===== src/rtl/sync_fifo_if.sv =====
// Handshake bundle between a producer/consumer pair and sync_fifo.
// The master side drives write data and both request enables; the slave
// side (the FIFO) returns registered read data and the status flags.
interface sync_fifo_if #(
  parameter int DATA_W = 8
);
  logic [DATA_W-1:0] din_i;
  logic              wr_en_i;
  logic              rd_en_i;
  logic [DATA_W-1:0] dout_o;
  logic              full_o;
  logic              empty_o;

  modport master (
    output din_i,
    output wr_en_i,
    output rd_en_i,
    input  dout_o,
    input  full_o,
    input  empty_o
  );

  modport slave (
    input  din_i,
    input  wr_en_i,
    input  rd_en_i,
    output dout_o,
    output full_o,
    output empty_o
  );
endinterface


===== src/rtl/sync_fifo.sv =====
// Single-clock FIFO used as a rate-decoupling queue between a producer and
// a consumer in one clock domain. Read data is registered; full/empty are
// decoded from registered pointers, so no input reaches an output
// combinationally. Pointers carry one extra wrap bit so that full and empty
// are distinguishable when the low (address) bits match.
module sync_fifo #(
  parameter int DEPTH  = 8,
  parameter int DATA_W = 8
) (
  input  logic        clk_i,
  input  logic        reset_i,
  sync_fifo_if.slave  bus
);

  localparam int AW = $clog2(DEPTH);
  localparam logic [AW:0] PTR_ONE = (AW + 1)'(1);

  logic [DATA_W-1:0] mem [DEPTH];
  logic [AW:0]       wr_ptr;
  logic [AW:0]       rd_ptr;
  logic [DATA_W-1:0] dout_p1;

  logic              full;
  logic              empty;
  logic              wr_acc;
  logic              rd_acc;

  // Status flags from the registered pointers only.
  always_comb begin
    empty = (wr_ptr == rd_ptr);
    full  = (wr_ptr[AW-1:0] == rd_ptr[AW-1:0]) && (wr_ptr[AW] != rd_ptr[AW]);
  end

  // Request qualification. A write while full is still taken when a read
  // frees the oldest slot on the same edge; a read while empty is dropped,
  // which also means a simultaneous rd+wr on an empty FIFO only writes.
  always_comb begin
    rd_acc = bus.rd_en_i && !empty;
    wr_acc = bus.wr_en_i && (!full || bus.rd_en_i);
  end

  // ---- stage p0 -> p1: storage write, pointer update, read-data register

  // Storage array; contents are intentionally not reset.
  always_ff @(posedge clk_i) begin
    if (wr_acc) begin
      mem[wr_ptr[AW-1:0]] <= bus.din_i;
    end
  end

  // Write pointer, modulo 2*DEPTH via natural binary overflow.
  always_ff @(posedge clk_i or negedge reset_i) begin
    if (!reset_i) begin
      wr_ptr <= '0;
    end else if (wr_acc) begin
      wr_ptr <= wr_ptr + PTR_ONE;
    end
  end

  // Read pointer, modulo 2*DEPTH via natural binary overflow.
  always_ff @(posedge clk_i or negedge reset_i) begin
    if (!reset_i) begin
      rd_ptr <= '0;
    end else if (rd_acc) begin
      rd_ptr <= rd_ptr + PTR_ONE;
    end
  end

  // Registered read data; holds its last value when no read is accepted.
  // On a full rd+wr the slot being read is also being written, and the
  // non-blocking read here returns the old (oldest) entry as required.
  always_ff @(posedge clk_i or negedge reset_i) begin
    if (!reset_i) begin
      dout_p1 <= '0;
    end else if (rd_acc) begin
      dout_p1 <= mem[rd_ptr[AW-1:0]];
    end
  end

  // ---- outputs
  always_comb begin
    bus.dout_o  = dout_p1;
    bus.full_o  = full;
    bus.empty_o = empty;
  end

endmodule


===== src/flat_wrapper.sv =====
// flat-port wrapper written by rule: the top's interface ports become plain ports
module sync_fifo_flat 
#(
  parameter int DEPTH  = 8,
  parameter int DATA_W = 8
)
  (clk_i, reset_i, bus_din_i, bus_wr_en_i, bus_rd_en_i, bus_dout_o, bus_full_o, bus_empty_o);
  sync_fifo_if #(.DATA_W(DATA_W)) bus_i ();
  input  logic clk_i;
  input  logic reset_i;
  input wire logic [$bits(bus_i.din_i)-1:0] bus_din_i;
  input wire logic [$bits(bus_i.wr_en_i)-1:0] bus_wr_en_i;
  input wire logic [$bits(bus_i.rd_en_i)-1:0] bus_rd_en_i;
  output wire logic [$bits(bus_i.dout_o)-1:0] bus_dout_o;
  output wire logic [$bits(bus_i.full_o)-1:0] bus_full_o;
  output wire logic [$bits(bus_i.empty_o)-1:0] bus_empty_o;
  assign bus_i.din_i = bus_din_i;
  assign bus_i.wr_en_i = bus_wr_en_i;
  assign bus_i.rd_en_i = bus_rd_en_i;
  assign bus_dout_o = bus_i.dout_o;
  assign bus_full_o = bus_i.full_o;
  assign bus_empty_o = bus_i.empty_o;
  sync_fifo #(.DEPTH(DEPTH), .DATA_W(DATA_W)) u_core (.clk_i(clk_i), .reset_i(reset_i), .bus(bus_i));
endmodule

===== config.mk =====
export PLATFORM = asap7
export DESIGN_NAME = sync_fifo_flat
export DESIGN_NICKNAME = d
export VERILOG_FILES = /design/src/rtl/sync_fifo_if.sv /design/src/rtl/sync_fifo.sv /design/src/flat_wrapper.sv
export SDC_FILE = /design/constraint.sdc
export NUM_CORES = 1
export LEC_CHECK = 0
export BUFFER_PORTS_ARGS = -buffer_cell BUFx2_ASAP7_75t_R
export CAP_MARGIN = 20
export CORE_MARGIN = 1
export CORE_UTILIZATION = 45
export CORNER = TC
export CTS_BUF_LIST = BUFx8_ASAP7_75t_R BUFx16f_ASAP7_75t_R
export CTS_CLUSTER_DIAMETER = 40
export DETAILED_ROUTE_END_ITERATION = 7
export PLACE_DENSITY = 0.76
export RECOVER_POWER = 50
export SLEW_MARGIN = 20
export SYNTH_ARGS = -nofsm -noshare
export SYNTH_HDL_FRONTEND = slang
export SYNTH_SLANG_ARGS = --single-unit

===== constraint.sdc =====
# times in ps, capacitances in fF
create_clock -name clk_i -period 803 [get_ports clk_i]
set_clock_uncertainty 10 [all_clocks]
set_input_delay 120.45 -clock clk_i [delete_from_list [all_inputs] [get_ports clk_i]]
set_output_delay 120.45 -clock clk_i [all_outputs]
set_load 10 [all_outputs]

# --- After elaboration in Yosys (flattened, before gate mapping) ---
# Memory sizes are Yosys's and may differ from the RTL's. A register that Yosys moved wholly into a read port is not among the register bits.
# Cells that the tools add are included.
totals:
  ff_bits: 8
  ram_bits: 64
  in_bits: 12
  out_inout_bits: 10
  wordCells: 17
  memories: 1
classes:
  n_addsub: 2
  eq_ne: 3
  mux: 2
  reduce_logical: 7
mem_list:
  columns: ["name", "depth", "word_bits", "rd", "rd_ports_with_merged_regs", "write_ports", "line", "text"]
  rows:
  - ["u_core.mem", 8, 8, 1, 1, 1, "sync_fifo.sv:18", "logic [DATA_W-1:0] mem [DEPTH];"]
ops:
  columns: ["op", "n"]
  rows:
  - ["$add A4 B1 Y4 const B", 2]
  - ["$eq A4 B4 Y1", 1]
  - ["$eq A3 B3 Y1", 1]
  - ["$logic_and A1 B1 Y1", 3]
  - ["$logic_not A1 Y1", 3]
  - ["$mux W1", 2]
  - ["$logic_or A1 B1 Y1", 1]
  - ["$ne A1 B1 Y1", 1]

# --- Longest topological paths before layout ---
# Gate-level depths: netlist of the first run.
depth:
  depth_word: 7
  depth_mapped: 7
  depth_no_buf: 4

# --- Worst setup path after synthesis of the first run ---
# No wires, ideal clock.
synth_timing:
  kind: "register to output"
  startpoint: "reg u_core.wr_ptr[2]"
  endpoint: "out bus_empty_o"
  arrival_ps: 244.3
  t_required_ps: 672.6
  slack_ps: 428.3
  stages_incl_launch_ff: 5
  path_buffers: 1
  cell_sequence: "DFFASRHQNx1 XOR2x2 OR4x1 BUFx3 INVx1"
synth_between:
  elab_chain_len: 1
synth_lines:
  columns: ["element", "line", "text"]
  rows:
  - ["start, declared", "sync_fifo.sv:19", "logic [AW:0] wr_ptr;"]
  - ["start signal, assigned", "sync_fifo.sv:56", "wr_ptr <= wr_ptr + PTR_ONE;"]
  - ["$eq A4 B4 Y1", "sync_fifo.sv:30", "empty = (wr_ptr == rd_ptr);"]
  - ["end, declared", "flat_wrapper.sv:16", "output wire logic [$bits(bus_i.empty_o)-1:0] bus_empty_o;"]
# No other way between the ends.

# --- Worst setup path in the final report of the first run ---
layout_timing:
  startpoint: "reg u_core.rd_ptr[0]"
  endpoint: "mem u_core.mem[1][6]"
layout_between:
  elab_chain_len: 7
layout_lines:
  columns: ["element", "line", "text"]
  rows:
  - ["start, declared", "sync_fifo.sv:20", "logic [AW:0] rd_ptr;"]
  - ["start signal, assigned", "sync_fifo.sv:65", "rd_ptr <= rd_ptr + PTR_ONE;"]
  - ["$eq A3 B3 Y1", "sync_fifo.sv:31", "full = (wr_ptr[AW-1:0] == rd_ptr[AW-1:0]) && (wr_ptr[AW] != rd_ptr[AW]);"]
  - ["$logic_and A1 B1 Y1", "sync_fifo.sv:31", null]
  - ["$logic_not A1 Y1", "sync_fifo.sv:39", "wr_acc = bus.wr_en_i && (!full || bus.rd_en_i);"]
  - ["$logic_or A1 B1 Y1", "sync_fifo.sv:39", null]
  - ["$logic_and A1 B1 Y1", "sync_fifo.sv:39", null]
  - ["$mux W1", "sync_fifo.sv:46", "if (wr_acc) begin"]
  - ["$mux W1 (implied by the code)", "sync_fifo.sv:47", "mem[wr_ptr[AW-1:0]] <= bus.din_i;"]
  - ["end, declared", "sync_fifo.sv:18", null]
# No other way between the ends.

==> impl_metrics.csv, run 1 <==
group,metric,value,unit
synthesis,syn-instance-count,458,
setup_path,endpoint_kind,"register",
hold_path,holdCritPathClass,"reg -> reg",
floorplan,die_y,13.6,µm
detailed_routing,drt_iter0_drc,138,
sta,timing.fmax,1.74,GHz
detailed_routing,dr.pass1.iters,6,
run,maxCapViolCount,0,
synthesis,synth_comb_area_leader,"compound AO/OA/AOI/OAI gates",
run_status,status,"complete, but fails checks",
power,p_sw_share,36.8,%
synthesis,synth_area_per_cell,0.132,µm²
finish,nets,489,
cts,cts_tree,"built",
placed_design,gp_congestion,0.546,
synthesis,ys_seq_area_share,40.9,%
setup_path,r2r-start,"u_core.rd_ptr[0]",
sta,tns,0,ps
setup_path,worst_ep_required_time,841,ps
finish,diodes,0,
sta,worst_slack,230,ps
synthesis,ys_ff_latch,80,
power,pwr-share-comb,47.6,%
power,seqPwrFrac,38.7,%
sta,hold-worst-slack,43.4,ps
power,switchingPower,259,µW
finish,fillers,639,
setup_path,crit_arrival,611,ps
detailed_routing,postRouteAntennaNets,0,
global_route,grt_pass1_wl,1.77,mm
finish,area_growth,5.02,%
synthesis,synth_xor_area_share,4.15,%
floorplan,fp.dieW,13.6,µm
cts,postCtsHoldBufs,0,
run_status,violations,"max-slew violations",
power,cellInternalPower,445,µW
synthesis,synth_cell_types,33,
synthesis,yosysTopAreaCell,"DFFHQNx1",
hold_path,min-delay-start,"u_core.mem[6][6]",
power,total_power,704,µW
power,clockPowerShare,13.8,%
sta,final_hold_viol_count,0,
synthesis,synth-async-reset-ratio,20.0,%
synthesis,synth_warnings,1,
global_route,grt_pass1_vias,3501,
detailed_routing,avgViaCountPerCell,6.96,
cts,path_clk_slew,18,ps
global_route,grt_overflow,0,
setup_path,reg2reg_slack,230,ps
setup_path,criticalPathCategory,"reg -> reg",
cts,root_buffer,"BUFx8",
power,p_leak,49.3,nW
synthesis,synth_flop_cell,"DFFHQNx1",
sta,finalCritPeriodShare,71.4,%
detailed_routing,num_vias,3937,
floorplan,start_util,46.1,%
sta,max-slew-margin-rel,-32.5,%
setup_path,crit_start,"u_core.rd_ptr[0]",
sta,slew_viol_final,56,
synthesis,synth_adder_area_share,0,%
cts,postCtsSetupBuffers,0,
placed_design,io_buffers,21,
finish,drive_gt1_share,32.0,%
sta,rsz0062_at_grt,"no",
synthesis,yosys.area_share.simple,20.0,%
synthesis,synth_area_leaders,"DFFHQNx1, OA21x2, DFFASRHQNx1, OR3x1, INVx1",
cts,clockBufferDepth,2,
sta,finalSetupViolCount,0,
setup_path,worstSetupStartpointType,"register",
synthesis,synth.cell_area,60.4,µm²
finish,layout_common_cells,"INVx1, DFFHQNx1, OA21x2",
cts,cts_max_level,3,
detailed_routing,post_drt_wl_per_cell,1.98,µm
power,ir_worst_vdd,2.21,mV
floorplan,rows,42,
synthesis,synth-compound-area-share,23.0,%
power,cellPowerDensity,11100,nW/µm²
synthesis,yosys.area.top_type_share,30.9,%
setup_path,crit_fanout,56,
placed_design,hpwl,797,µm
sta,tightest_slew,424,ps
floorplan,dieArea,185,µm²
finish,utilization,48.4,%
cts,cts.sinks,80,
finish,final_common_cell,"INVx1",
cts,post_cts_resized,0,
global_route,grt_max_degree,57,
sta,fin_crit,573,ps
floorplan,core-area,131,µm²
cts,clk_latency,55,ps
cts,numCtsBuffers,9,
detailed_routing,drc,0,
global_route,grt_use_total,7.70,%
floorplan,io_pins,22,
placed_design,dp_slack,366,ps
detailed_routing,routed_wl,1.12,mm
[cell usage after synthesis (3+ instances only)]
cell type     n
BUFx6f        6
NOR2x2        4
XOR2x2        4
AO21x1       32
XNOR2x1       6
OA211x2      16
XNOR2x2       4
OR4x2         4
NAND2x1      33
BUFx12f       6
OA21x2       62
AO21x2        7
AND2x2        3
NAND2x2       3
DFFHQNx1     64
OR3x1        50
AND4x2        3
AND3x1       17
INVx1        76
DFFASRHQNx1  16
OA31x2        8
BUFx3         8
BUFx2         9
NOR2x1        4
[per-layer routing]
layer | global-route usage [%] | up-vias | wire [µm]
M1 | - | 1533 | -
M7 | 0 | - | 0
M3 | 15.5 | 241 | 554
M5 | 2.25 | 0 | 31
M4 | 1.67 | 29 | 113
M2 | 18.1 | 2134 | 423
M6 | 0 | 0 | 0
[stage by stage]
stage	cell area, µm²	cells
2_1_floorplan	61.1	473
3_3_place_gp	61.4	550
3_5_place_dp	61.4	550
4_1_cts	63.8	566
5_1_grt	63.5	566
6_report	63.5	566
[logic make-up after synthesis]
kind of cell,Yosys count
AO/OA/AOI/OAI,129
AND/OR/NAND/NOR,128
buffers and inverters,105
flip-flops,80
XOR/XNOR,15
other,1
[critical path, cell delays in order, from the launching register on]
cell and delay [ps]:
DFFASRHQNx1 121, XNOR2x1 47, AND5x1 207, NOR2x1 110, OA21x2 48
[worst paths after layout]
kind | depth (start not counted) | endpoint
min reg2reg | 1 | u_core.mem[6][6]
max in group asynchronous | 1 | u_core.wr_ptr[0]
min in group asynchronous | 1 | u_core.bus.dout_o[2]
min | 1 | u_core.mem[6][6]
max | 4 | u_core.mem[1][6]
max reg2reg | 4 | u_core.mem[1][6]
[power by group through the flow]
stage,registers [mW],clock network [mW],logic [mW]
after global placement,0.276,0,0.330
after global routing,0.276,0.101,0.349
after detailed placement,0.277,0,0.334
after CTS,0.273,0.0970,0.336
after floorplan,0.261,0,0.332
final,0.272,0.0969,0.335
[area by class of cell]
cell class                      instances  area (µm²)  share of cell area (%)
Multi-Input combinational cell        272        28.3                    44.5
Sequential cell                        80        24.7                    39.0
Inverter                               76        3.32                    5.24
Tap cell                               84        2.45                    3.86
Clock buffer                           11        2.07                    3.26
Timing Repair Buffer                   22        1.60                    2.53
Tie cell                               16       0.700                    1.10
Clock inverter                          5       0.350                   0.551
[registers in the layout, indices dropped and copies added, names as in the netlist]
| name | flops |
|---|---|
| u_core.bus.dout_o | 8 |
| u_core.mem | 64 |
| u_core.rd_ptr | 4 |
| u_core.wr_ptr | 4 |
Power figures use the tool's default switching activity.
==> run 2, diff against run 1 <==
PLACE_DENSITY = 0.78   (was 0.76)
clock period = 500 ps   (was 803 ps; I/O delays follow)
==> run 2 against run 1 <==
Against the previous run: the run now ends clean; global-route usage is 0.14 points higher; clock power is 49% higher; via count is 0.99% higher; register-to-register slack worse by 120 ps; largest cell class unchanged; largest power group unchanged; highest routed layer unchanged.
==> impl_metrics.csv, run 2 (same netlist as run 1, synthesis figures left out) <==
group,metric,value,unit
setup_path,crit_fanout,13,
detailed_routing,dr.pass1.iters,4,
floorplan,io_pins,22,
finish,multi_input_comb_area,28.3,µm²
cts,cts_tree,"built",
finish,largest_register_ffs,64,
setup_path,worstSetupStartpointType,"register",
floorplan,fp.dieW,13.6,µm
global_route,grt_overflow,0,
detailed_routing,drt_iter0_drc,71,
setup_path,reg2regPathDepth,5,
floorplan,die_y,13.6,µm
cts,clockBufferDepth,2,
cts,postCtsSetupBuffers,0,
power,cellPowerDensity,17700,nW/µm²
run_status,status,"complete, no violations",
sta,finalCritPeriodShare,82.9,%
setup_path,criticalPathCategory,"reg -> out",
run,maxCapViolCount,0,
cts,cts_max_level,3,
global_route,grt_pass1_wl,1.80,mm
sta,rsz0062_at_grt,"no",
power,p_leak,49.0,nW
cts,post_cts_resized,0,
cts,cts.sinks,80,
detailed_routing,num_vias,3976,
setup_path,endpoint_kind,"primary output",
setup_path,crit_arrival,329,ps
global_route,grt_use_total,7.84,%
global_route,grt_pass1_vias,3591,
finish,nets,490,
sta,tightest_slew,294,ps
sta,final_hold_viol_count,0,
sta,fin_crit,414,ps
detailed_routing,postRouteAntennaNets,0,
finish,fillers,637,
sta,finalSetupViolCount,0,
placed_design,io_buffers,21,
global_route,grt_max_degree,66,
finish,register_area,24.7,µm²
floorplan,rows,42,
cts,clk_latency,54,ps
power,total_power,1.12,mW
floorplan,dieArea,185,µm²
cts,path_clk_slew,17,ps
finish,final_common_cell,"INVx1",
finish,layout_common_cells,"INVx1, DFFHQNx1, OA21x2",
detailed_routing,avgViaCountPerCell,7.01,
finish,diodes,0,
placed_design,hpwl,773,µm
setup_path,worst_ep_required_time,415,ps
power,ir_worst_vdd,5.06,mV
detailed_routing,drc,0,
finish,drive_gt1_share,31.7,%
sta,slew_viol_final,0,
sta,timing.fmax,2.41,GHz
hold_path,holdCritPathClass,"in -> async",
sta,tns,0,ps
placed_design,gp_congestion,0.542,
finish,area_growth,4.82,%
detailed_routing,routed_wl,1.12,mm
cts,postCtsHoldBufs,0,
cts,numCtsBuffers,9,
detailed_routing,post_drt_wl_per_cell,1.98,µm
floorplan,start_util,46.1,%
floorplan,core-area,131,µm²
sta,max-slew-margin-rel,8.24,%
cts,root_buffer,"BUFx8",
run 2: layer usage:
layer / up-vias / wire length [µm] / part of all wire [%] / global-route usage, %
M6: 0 / 0 / 0 / 0
M3: 215 / 551 / 49 / 15.9
M4: 24 / 97 / 8.7 / 1.36
M5: 0 / 32 / 2.9 / 2.78
M1: 1533 / - / - / -
M2: 2204 / 439 / 39 / 18.1
M7: - / 0 / 0 / 0
run 2: layout make-up:
| type | instances | area share, % |
|---|---|---|
| Clock inverter | 5 | 0.460 |
| Clock buffer | 11 | 3.04 |
| Inverter | 76 | 5.25 |
| Tap cell | 84 | 3.87 |
| Sequential cell | 80 | 39.0 |
| Timing Repair Buffer | 23 | 2.67 |
| Multi-Input combinational cell | 272 | 44.6 |
| Tie cell | 16 | 1.10 |
run 2: critical path, stage by stage, from the launching register on:
cell	delay, ps
DFFASRHQNx1	101
XOR2x1	41
OR4x1	73
INVx1	19
BUFx2	40
run 2: through the flow:
| step | area [µm²] | setup slack (ps) | instances | hold WS, ps | util (%) |
|---|---|---|---|---|---|
| final | 63.4 | 85.6 | 567 | 16.0 | 48.4 |
| after global routing | 63.4 | 73.2 | 567 | 16.9 | 48.4 |
| after CTS | 63.7 | 80.6 | 567 | 17.1 | 48.6 |
| after detailed placement | 61.5 | 117 | 551 | 42.8 | 46.9 |
| after global placement | 61.5 | 125 | 551 | 42.0 | 46.9 |
| after floorplan | 61.1 | 171 | 473 | 40.8 | - |
run 2: worst paths after layout:
path	to	start	slack [ps]
max in group asynchronous	u_core.wr_ptr[1]	reset_i	442
min in group clk_i	u_core.mem[6][6]	u_core.mem[6][6]	43
setup / recovery	bus_empty_o	u_core.wr_ptr[1]	86
hold reg to reg	u_core.mem[6][6]	u_core.mem[6][6]	43
hold / removal	u_core.bus.dout_o[4]	reset_i	16
setup reg to reg	u_core.mem[3][3]	u_core.wr_ptr[1]	113
run 2: power breakdown:
| part | leakage, nW | switching (mW) | internal, mW |
|---|---|---|---|
| clock network | 2.88 | 0.0669 | 0.0770 |
| logic | 28.5 | 0.278 | 0.267 |
| registers | 17.5 | 0.0647 | 0.366 |
==> run 3, diff against run 2 <==
clock period = 370 ps   (was 500 ps; I/O delays follow)
==> run 3 against run 2 <==
Against the previous run: clock power up 22%; worst hold slack worse by 3.7 ps; design area up 1.3%; non-clock buffer count up 11; wire length up 1.3%; count of clock-buffer cells in the layout down 2; critical endpoint unchanged; highest routed layer unchanged.
==> impl_metrics.csv, run 3 (same netlist as run 1, synthesis figures left out) <==
group,metric,value,unit
cts,cts_tree,"built",
finish,drive_gt1_share,33.7,%
global_route,grt_pass1_wl,1.81,mm
power,seqPwrFrac,37.3,%
cts,cts.sinks,80,
global_route,grt_max_degree,66,
floorplan,io_pins,22,
placed_design,dpl_cell_area,62.0,µm²
detailed_routing,top_layer,"M5",
setup_path,reg2reg_slack,22,ps
detailed_routing,post_drt_wl_per_cell,1.97,µm
sta,finalSetupViolCount,0,
setup_path,reg2reg_to,"u_core.bus.dout_o[4]",
cts,clk_latency,55,ps
sta,finalCritPeriodShare,96.2,%
sta,tns,0,ps
setup_path,crit_slowest_cell,"DFFASRHQNx1",
sta,rsz0062_at_grt,"no",
finish,final_area,64.2,µm²
sta,slew_viol_final,0,
detailed_routing,drt_iter0_drc,86,
setup_path,cp.depth,4,
detailed_routing,wl_m3,576,µm
cts,cts_max_level,3,
sta,timing.fmax,2.81,GHz
detailed_routing,avgViaCountPerCell,6.91,
setup_path,endpoint_kind,"primary output",
global_route,grt_use_total,7.99,%
sta,final_hold_viol_count,0,
setup_path,worst_ep_required_time,305,ps
finish,nets,501,
power,cellPowerDensity,23600,nW/µm²
floorplan,core-area,131,µm²
detailed_routing,routed_wl,1.14,mm
global_route,grt_pass1_vias,3565,
placed_design,gp_congestion,0.541,
placed_design,io_buffers,21,
detailed_routing,postRouteAntennaNets,0,
cts,root_buffer,"BUFx8",
sta,fin_crit,356,ps
hold_path,holdCritPathClass,"in -> async",
floorplan,die_y,13.6,µm
setup_path,crit_arrival,291,ps
finish,area_growth,6.15,%
setup_path,worstSetupStartpointType,"register",
power,p_sw_share,36.9,%
setup_path,r2r-start,"u_core.rd_ptr[0]",
power,pwr-share-comb,51.1,%
floorplan,start_util,46.1,%
floorplan,fp.dieW,13.6,µm
finish,final_common_cell,"INVx1",
setup_path,worst-path-buf-inv,2,
detailed_routing,num_vias,3988,
power,p_leak,50.1,nW
detailed_routing,drc,0,
run_status,status,"complete, no violations",
finish,largest_register_ffs,64,
placed_design,hpwl,789,µm
power,switchingPower,559,µW
floorplan,rows,42,
finish,diodes,0,
run,maxCapViolCount,0,
setup_path,criticalPathCategory,"reg -> out",
detailed_routing,routed-wl-m4,92,µm
detailed_routing,m2_length,433,µm
power,clockPowerShare,11.6,%
detailed_routing,dr.pass1.iters,3,
cts,numCtsBuffers,9,
setup_path,reg2regPathDepth,5,
global_route,grt_overflow,0,
power,cellInternalPower,957,µW
setup_path,crit_family,"flip-flops",
power,ir_worst_vdd,6.79,mV
setup_path,crit_fanout,13,
cts,clockBufferDepth,2,
floorplan,dieArea,185,µm²
cts,path_clk_slew,16,ps
setup_path,cp_slowest_stage_delay,79,ps
finish,layout_common_cells,"INVx1, DFFHQNx1, OA21x2",
sta,max-slew-margin-rel,18.8,%
setup_path,path_cells,"XOR2x2 > OR4x2 > INVx1 > BUFx2",
sta,tightest_slew,260,ps
## run 3: cell count changes in the layout (fill, tap and decap cells not counted)
cell     before  now
BUFx2        22   26
NOR2x1        6    5
OR4x2         4    5
BUFx6f        0    1
BUFx8        11    9
NOR2x2        2    3
INVx2         3    4
NAND2x1      36   35
BUFx3         1    7
OR4x1         2    1
NAND2x2       0    1
## run 3: per-stage QoR
stage                     hold slack, ps  cells  setup slack (ps)  power (mW)  utilization [%]
after detailed placement            42.5    556              42.2        1.34             47.3
final                               12.3    577              13.9        1.52             49.0
after global routing                11.8    577              6.12        1.57             49.0
after floorplan                     24.3    473              60.2        1.29                -
after CTS                           12.2    573             0.286        1.51             48.9
after global placement              41.8    556              47.5        1.33             47.3
## run 3: layer usage
layer | global-route usage [%] | vias up
M1 | - | 1558
M2 | 17.8 | 2213
M3 | 16.2 | 191
M4 | 2.04 | 26
M5 | 2.87 | 0
M6 | 0 | 0
M7 | 0 | -
## run 3: worst max path at each step
stage                          start           to  slack [ps]
finish              u_core.wr_ptr[2]  bus_empty_o          14
global route        u_core.wr_ptr[2]  bus_empty_o           6
CTS                 u_core.rd_ptr[2]  bus_empty_o         0.3
floorplan           u_core.wr_ptr[2]  bus_empty_o          60
detailed placement  u_core.rd_ptr[1]  bus_empty_o          42
global placement    u_core.rd_ptr[1]  bus_empty_o          48
## run 3: repair_timing
item	in CTS	in global routing
hold buffers	1	0
cloned	0	0
endpoints found under the setup margin	1	1
resized for setup	1	0
setup buffers	1	4
hold endpoints to repair	16	0
## run 3: area by class of cell
| type | count | area, µm² |
|---|---|---|
| Clock inverter | 6 | 0.350 |
| Fill cell | 648 | 66.9 |
| Sequential cell | 80 | 24.7 |
| Tie cell | 16 | 0.700 |
| Timing Repair Buffer | 34 | 2.65 |
| Tap cell | 84 | 2.45 |
| Multi-Input combinational cell | 272 | 28.4 |
| Clock buffer | 9 | 1.57 |
| Inverter | 76 | 3.32 |
## run 3: power by group through the flow
stage               Sequential, mW  Combinational [mW]  Clock, mW
floorplan                    0.567               0.721          0
global placement             0.582               0.744          0
detailed placement           0.584               0.753          0
CTS                          0.572               0.763      0.177
global route                 0.573               0.808      0.185
finish                       0.565               0.775      0.176
